==> src/rtl/morse_defs.sv <==
// Shared definitions for the Morse transmit path: FSM encoding, LUT word
// layout, segment lengths in Morse units, and the ASCII-to-Morse table.
package morse_defs;

    typedef enum logic [2:0] {
        ST_IDLE,
        ST_LOOKUP,
        ST_LOAD,
        ST_MARK,
        ST_SPACE,
        ST_GAP
    } state_t;

    // LUT word layout: [7:5] symbol count, [4:0] symbols, first symbol at bit 4
    localparam int LEN_MSB = 7;
    localparam int LEN_LSB = 5;
    localparam int SYM_MSB = 4;

    // Segment lengths in Morse time units
    localparam logic [2:0] DOT_UNITS        = 3'd1;
    localparam logic [2:0] DASH_UNITS       = 3'd3;
    localparam logic [2:0] SYM_GAP_UNITS    = 3'd1;
    localparam logic [2:0] LETTER_GAP_UNITS = 3'd3;
    localparam logic [2:0] WORD_GAP_UNITS   = 3'd7;

    localparam logic [7:0] ASCII_SPACE = 8'h20;

    // Mark length for one symbol bit (1 = dash, 0 = dot)
    function automatic logic [2:0] mark_units(input logic is_dash);
        return is_dash ? DASH_UNITS : DOT_UNITS;
    endfunction

    // Table contents: letters (either case) and digits; everything else len=0
    function automatic logic [7:0] lut_word(input logic [7:0] ch);
        logic [7:0] up;
        logic [7:0] w;
        up = (ch >= 8'h61 && ch <= 8'h7A) ? (ch - 8'h20) : ch;
        w  = 8'h00;
        case (up)
            8'h41: w = {3'd2, 5'b01000}; // A .-
            8'h42: w = {3'd4, 5'b10000}; // B -...
            8'h43: w = {3'd4, 5'b10100}; // C -.-.
            8'h44: w = {3'd3, 5'b10000}; // D -..
            8'h45: w = {3'd1, 5'b00000}; // E .
            8'h46: w = {3'd4, 5'b00100}; // F ..-.
            8'h47: w = {3'd3, 5'b11000}; // G --.
            8'h48: w = {3'd4, 5'b00000}; // H ....
            8'h49: w = {3'd2, 5'b00000}; // I ..
            8'h4A: w = {3'd4, 5'b01110}; // J .---
            8'h4B: w = {3'd3, 5'b10100}; // K -.-
            8'h4C: w = {3'd4, 5'b01000}; // L .-..
            8'h4D: w = {3'd2, 5'b11000}; // M --
            8'h4E: w = {3'd2, 5'b10000}; // N -.
            8'h4F: w = {3'd3, 5'b11100}; // O ---
            8'h50: w = {3'd4, 5'b01100}; // P .--.
            8'h51: w = {3'd4, 5'b11010}; // Q --.-
            8'h52: w = {3'd3, 5'b01000}; // R .-.
            8'h53: w = {3'd3, 5'b00000}; // S ...
            8'h54: w = {3'd1, 5'b10000}; // T -
            8'h55: w = {3'd3, 5'b00100}; // U ..-
            8'h56: w = {3'd4, 5'b00010}; // V ...-
            8'h57: w = {3'd3, 5'b01100}; // W .--
            8'h58: w = {3'd4, 5'b10010}; // X -..-
            8'h59: w = {3'd4, 5'b10110}; // Y -.--
            8'h5A: w = {3'd4, 5'b11000}; // Z --..
            8'h30: w = {3'd5, 5'b11111}; // 0 -----
            8'h31: w = {3'd5, 5'b01111}; // 1 .----
            8'h32: w = {3'd5, 5'b00111}; // 2 ..---
            8'h33: w = {3'd5, 5'b00011}; // 3 ...--
            8'h34: w = {3'd5, 5'b00001}; // 4 ....-
            8'h35: w = {3'd5, 5'b00000}; // 5 .....
            8'h36: w = {3'd5, 5'b10000}; // 6 -....
            8'h37: w = {3'd5, 5'b11000}; // 7 --...
            8'h38: w = {3'd5, 5'b11100}; // 8 ---..
            8'h39: w = {3'd5, 5'b11110}; // 9 ----.
            default: w = 8'h00;
        endcase
        return w;
    endfunction

endpackage

==> src/rtl/ascii2morse_rom.sv <==
// 256 x 8 ASCII-to-Morse lookup ROM with a registered output (1-cycle
// latency). Contents come from the shared table so the ROM is a pure
// constant lookup that synthesis maps to block ROM or LUTs.
module ascii2morse_rom
    import morse_defs::*;
(
    input  logic       clk,
    input  logic [7:0] addr,
    output logic [7:0] data
);

    // Registered read: data for addr is valid one edge after addr is stable
    // NOTE: ROM contents/output carry no reset; a reset here would stop the tools from mapping to block ROM and nothing downstream reads data before a lookup.
    always_ff @(posedge clk) begin
        data <= lut_word(addr);
    end

endmodule

==> src/rtl/morse_tx.sv <==
// ASCII-to-Morse transmitter. Accepts one char per valid/ready handshake,
// looks it up in the ROM, then keys morse_out with dot/dash/gap timing
// derived from a prescaler (cycles per unit) and a unit down-counter.
module morse_tx
    import morse_defs::*;
#(
    parameter int UNIT_CYCLES = 50_000_000
) (
    input  logic       clk,
    input  logic       reset_n,
    input  logic       in_valid,
    output logic       in_ready,
    input  logic [7:0] in_char,
    output logic       morse_out,
    output logic       busy,
    output logic       done_tick,
    output logic       err_tick
);

    localparam int PW = (UNIT_CYCLES > 1) ? $clog2(UNIT_CYCLES) : 1;
    localparam logic [PW-1:0] PRE_LAST = PW'(UNIT_CYCLES - 1);

    state_t        state;
    state_t        state_next;
    logic [7:0]    addr;
    logic [7:0]    rom_data;
    logic [PW-1:0] prescaler;
    logic [2:0]    unit_cnt;
    logic [3:0]    sym_reg;     // symbols still to send after the current mark
    logic [2:0]    sym_left;    // symbols remaining, including the current mark

    logic          unit_done;
    logic          seg_start;
    logic [2:0]    seg_units;
    logic          sym_load;
    logic          sym_shift;
    logic          done_pulse;
    logic          err_pulse;
    logic [2:0]    rom_len;

    assign rom_len   = rom_data[LEN_MSB:LEN_LSB];
    assign unit_done = (prescaler == PRE_LAST) && (unit_cnt == 3'd1);
    assign in_ready  = (state == ST_IDLE);
    assign busy      = (state != ST_IDLE);

    ascii2morse_rom u_rom (
        .clk  (clk),
        .addr (addr),
        .data (rom_data)
    );

    // State register
    // NOTE: sequential state uses non-blocking (<=) so every register samples pre-edge values regardless of block order.
    always_ff @(posedge clk) begin
        if (!reset_n) state <= ST_IDLE;
        else          state <= state_next;
    end

    // Next-state and per-cycle control decode
    // NOTE: every signal driven here gets a default first, so no path leaves one unassigned and no latch is inferred.
    always_comb begin
        state_next = state;
        seg_start  = 1'b0;
        seg_units  = 3'd0;
        sym_load   = 1'b0;
        sym_shift  = 1'b0;
        done_pulse = 1'b0;
        err_pulse  = 1'b0;
        case (state)
            ST_IDLE: begin
                if (in_valid) state_next = ST_LOOKUP;
            end
            ST_LOOKUP: begin
                state_next = ST_LOAD;
            end
            ST_LOAD: begin
                if (addr == ASCII_SPACE) begin
                    state_next = ST_GAP;
                    seg_start  = 1'b1;
                    seg_units  = WORD_GAP_UNITS;
                end else if (rom_len == 3'd0) begin
                    state_next = ST_IDLE;
                    err_pulse  = 1'b1;
                end else begin
                    state_next = ST_MARK;
                    seg_start  = 1'b1;
                    seg_units  = mark_units(rom_data[SYM_MSB]);
                    sym_load   = 1'b1;
                end
            end
            ST_MARK: begin
                if (unit_done) begin
                    seg_start = 1'b1;
                    if (sym_left > 3'd1) begin
                        state_next = ST_SPACE;
                        seg_units  = SYM_GAP_UNITS;
                    end else begin
                        state_next = ST_GAP;
                        seg_units  = LETTER_GAP_UNITS;
                    end
                end
            end
            ST_SPACE: begin
                if (unit_done) begin
                    state_next = ST_MARK;
                    seg_start  = 1'b1;
                    seg_units  = mark_units(sym_reg[3]);
                    sym_shift  = 1'b1;
                end
            end
            ST_GAP: begin
                if (unit_done) begin
                    state_next = ST_IDLE;
                    done_pulse = 1'b1;
                end
            end
            default: state_next = ST_IDLE;
        endcase
    end

    // Capture the accepted char as the ROM address; ignored while busy
    always_ff @(posedge clk) begin
        if (!reset_n)                         addr <= 8'h00;
        else if (state == ST_IDLE && in_valid) addr <= in_char;
    end

    // Unit timer: both counters restart on every segment change
    always_ff @(posedge clk) begin
        if (!reset_n) begin
            prescaler <= '0;
            unit_cnt  <= 3'd0;
        end else if (seg_start) begin
            prescaler <= '0;
            unit_cnt  <= seg_units;
        end else if (state == ST_MARK || state == ST_SPACE || state == ST_GAP) begin
            if (prescaler == PRE_LAST) begin
                prescaler <= '0;
                unit_cnt  <= unit_cnt - 3'd1;
            end else begin
                prescaler <= prescaler + 1'b1;
            end
        end else begin
            prescaler <= '0;
            unit_cnt  <= 3'd0;
        end
    end

    // Symbol shift register and remaining-symbol count
    always_ff @(posedge clk) begin
        if (!reset_n) begin
            sym_reg  <= 4'd0;
            sym_left <= 3'd0;
        end else if (sym_load) begin
            sym_reg  <= rom_data[SYM_MSB-1:0];
            sym_left <= rom_len;
        end else if (sym_shift) begin
            sym_reg  <= {sym_reg[2:0], 1'b0};
            sym_left <= sym_left - 3'd1;
        end
    end

    // Registered outputs: key follows the next state, ticks are single pulses
    always_ff @(posedge clk) begin
        if (!reset_n) begin
            morse_out <= 1'b0;
            done_tick <= 1'b0;
            err_tick  <= 1'b0;
        end else begin
            morse_out <= (state_next == ST_MARK);
            done_tick <= done_pulse;
            err_tick  <= err_pulse;
        end
    end

endmodule

==> config.mk <==
export PLATFORM = asap7
export DESIGN_NAME = morse_tx
export DESIGN_NICKNAME = d
export VERILOG_FILES = /design/src/rtl/morse_defs.sv /design/src/rtl/ascii2morse_rom.sv /design/src/rtl/morse_tx.sv
export SDC_FILE = /design/constraint.sdc
export NUM_CORES = 1
export LEC_CHECK = 0
export ABC_CLOCK_PERIOD_IN_PS = 471
export BUFFER_PORTS_ARGS = -buffer_cell BUFx2_ASAP7_75t_R
export CORE_MARGIN = 0.75
export CORE_UTILIZATION = 36
export CORNER = BC
export DETAILED_ROUTE_END_ITERATION = 16
export PLACE_DENSITY = 0.64
export RECOVER_POWER = 100
export SKIP_CTS_REPAIR_TIMING = 1
export SLEW_MARGIN = 20
export SYNTH_ARGS = -nofsm -noshare
export SYNTH_HDL_FRONTEND = slang
export SYNTH_SLANG_ARGS = --single-unit
export TNS_END_PERCENT = 100
==> constraint.sdc <==
# times in ps, capacitances in fF
create_clock -name clk -period 471 [get_ports clk]
set_input_delay 47.1 -clock clk [delete_from_list [all_inputs] [get_ports clk]]
set_output_delay 47.1 -clock clk [all_outputs]
set_load 5 [all_outputs]
==> impl_results.md <==
* M2 Routed Length at 337 um
* Sink Count at 58
* Final setup vio count at 0
* Final Slew Violations at 0
* Syn avg cell area at 0.1240 um^2
* Detailed Routing Iterations Pass 1 at 4
* Max-slew headroom at 0.6712
* Yosys cell types at 36
* Post-Syn Instances at roughly 370
* Effective utilization at floorplan at 0.3694
* CTS tree: done
* Fmax at about 3400 MHz
* Worst-skew pair later-pin latency at about 45 ps
* ANT cells at 0
* Tightest Pin Transition at approximately 110 ps
* Drt drc at 0
* Clock power frac at 0.329
* Layout Skew at about 3.1 ps
* Status: complete, no violations
* I/O pin total at 16
* RSZ-0062 raised after global routing: no
* Most common cell after layout, fill and taps aside: DFFHQNx1
* Vias/cell at about 7.0
* Switch Pwr at roughly 0.00010 W
* Fin nets at 386
* Sw frac at 0.2581
* Critical Path Source Type: flop
* Data arrival, critical path at approximately 330 ps
* Most frequent cells in the layout: DFFHQNx1 (58), AND3x1 (46), INVx1 (36)
* Pwr dens at between 8000 and 9000 nW/um^2
* CP Capture Type: flop
* Via Count at between 3,000 and 4,000
* Yosys warning total at 1
* Area contributors post-synth: DFFHQNx1 (37%), AND3x1 (8.7%), NAND2x1 (5.5%), AO21x1 (4.9%), OR3x1 (4.9%)
* Setup CP Type: flop to flop
* CTS H-Tree Depth at 3
* Starting DRT DRC Count at between 150 and 200
* Yosys top cell area share at 0.3665
* Final WL at just under 800 um
* Area Growth Syn to Fin at 5.908%
* Synth async-reset ratio at 0
* DR WL M4 at about 60 um
* Max reg flops at 26
* Cell-internal power at 0.0002929 W
* Overall routing resource usage at 0.06060
* Design area at slightly below 50 um^2
* Post-route ant nets at 0
* Core Region at around 120 um^2
* Comb power frac at 0.152
* GR Overflow Total at 0
* Largest net degree at the start of global routing at 29
* Top flop regs: prescaler: 26 flops, addr: 8 flops, u_rom.data: 8 flops
* Total power at between 0.0003 and 0.0004 W
* Final Hold Viols at 0
* Drt wl/cell at between 1.5 and 2 um
* DP Wirelength at between 500 and 600 um
* CP max FO at 23
* FP Rows at slightly above 40
* Static leakage at 29.63 nW
* Die H at approximately 13 um
* Full die area at ~160 um^2
* Worst VDD drop at ~2.3 mV
* Register area share after synthesis at 0.3665
* Net count of the mapped netlist at 383
* Die W at around 13 um
* M3 wire len at 361 um
* Setup TNS at 0 ps
* CTS clk-pin slew, worst paths at between 10 and 15 ps
* Reg power frac at 0.520
* Share of layout cells above drive strength 1 at 0.2493
* Required @ worst endpoint at between 500 and 600 ps
* Final worst-path cycle share at 0.6183
* Post-synthesis register bit count at a little under 60
* Vias in the first global route at 2,993
* Clk buf depth at 2
* Synth area leader: DFFHQNx1
* Max-cap viol count at 0
* Fin crit period at slightly below 300 ps
* Reg with most FFs: prescaler
* Port bufs at 15
* Mapped Area at 46.15 um^2
* CTS root buf: BUFx4
* Core Util, Final at 0.3912
* Tightest Hold Check Type: input pin to flop
* GP Congestion at 0.5178
* Total CTS buffers at 9
* Ys flop type: DFFHQNx1
* First-pass GRT wire length at roughly 1300 um
* DP Area at around 48 um^2
## final timing paths
| check | start | to | slack (ps) | cells after the start |
|---|---|---|---|---|
| min | in_char[0] | addr[0] | 22 | 2 |
| max reg2reg | prescaler[0] | prescaler[15] | 180 | 6 |
| min reg2reg | prescaler[4] | prescaler[4] | 46 | 2 |
| max | prescaler[0] | prescaler[15] | 180 | 6 |
## power groups by stage
stage | Combinational (W) | Clock [W] | Sequential [W]
after floorplan | 0.0000617 | 0 | 0.000204
after global placement | 0.0000596 | 0 | 0.000211
after detailed placement | 0.0000598 | 0 | 0.000211
after CTS | 0.0000600 | 0.000132 | 0.000205
after global routing | 0.0000624 | 0.000138 | 0.000206
final | 0.0000599 | 0.000130 | 0.000205
## metrics by stage
stage               cells  hold slack [ps]  setup WS (ps)
floorplan             372            43.29          211.5
global placement      446            45.10          197.8
detailed placement    446            45.31          195.2
CTS                   459            19.92          199.2
global route          459            18.52          169.2
finish                459            21.52          179.8
## cells by family after synthesis
kind of cell	count (synthesis)	synth area share
AND/OR/NAND/NOR	161	0.3182
AO/OA/AOI/OAI	87	0.2123
buffers and inverters	59	0.07867
flip-flops	58	0.3665
XOR/XNOR	7	0.02433
## worst max-delay path: stages, from the launching register on
cell and delay [ps]:
DFFHQNx1 49, OR5x1 46, OR3x1 35, OR3x1 42
OA21x2 32, AND2x2 39, OA211x2 42
## routing by layer
layer / share of wire / vias up / GRT usage
M4: 0.079 / 17 / 0.01954
M2: 0.43 / 1727 / 0.1427
M1: - / 1325 / -
M5: 0.021 / 0 / 0.02220
M3: 0.46 / 157 / 0.1127
M6: 0 / 0 / 0
M7: 0 / - / 0
## synthesized netlist by cell type, types with 2 or more instances
master	count
OAI22x1	2
AND3x1	46
AND5x1	2
OA21x2	16
BUFx2	17
AND2x2	11
INVx1	36
AO21x1	26
OAI21x1	6
BUFx6f	5
AND4x1	4
AO32x1	7
AO22x1	5
XOR2x2	3
OR3x1	26
OR4x1	8
NAND2x1	29
OR5x1	5
AO221x1	5
AND2x4	2
NOR2x1	13
OA211x2	13
XNOR2x2	4
OR2x2	12
DFFHQNx1	58
## layout make-up
cell class | instances | area (um^2)
clock buffers | 13 | 1.371
fillers | 583 | 76.06
inverters | 36 | 1.575
multi-input cells | 255 | 25.53
flip-flops and latches | 58 | 16.91
well taps | 82 | 2.391
repair buffers | 15 | 1.094
Note: power is estimated with default switching activity, not from simulation.
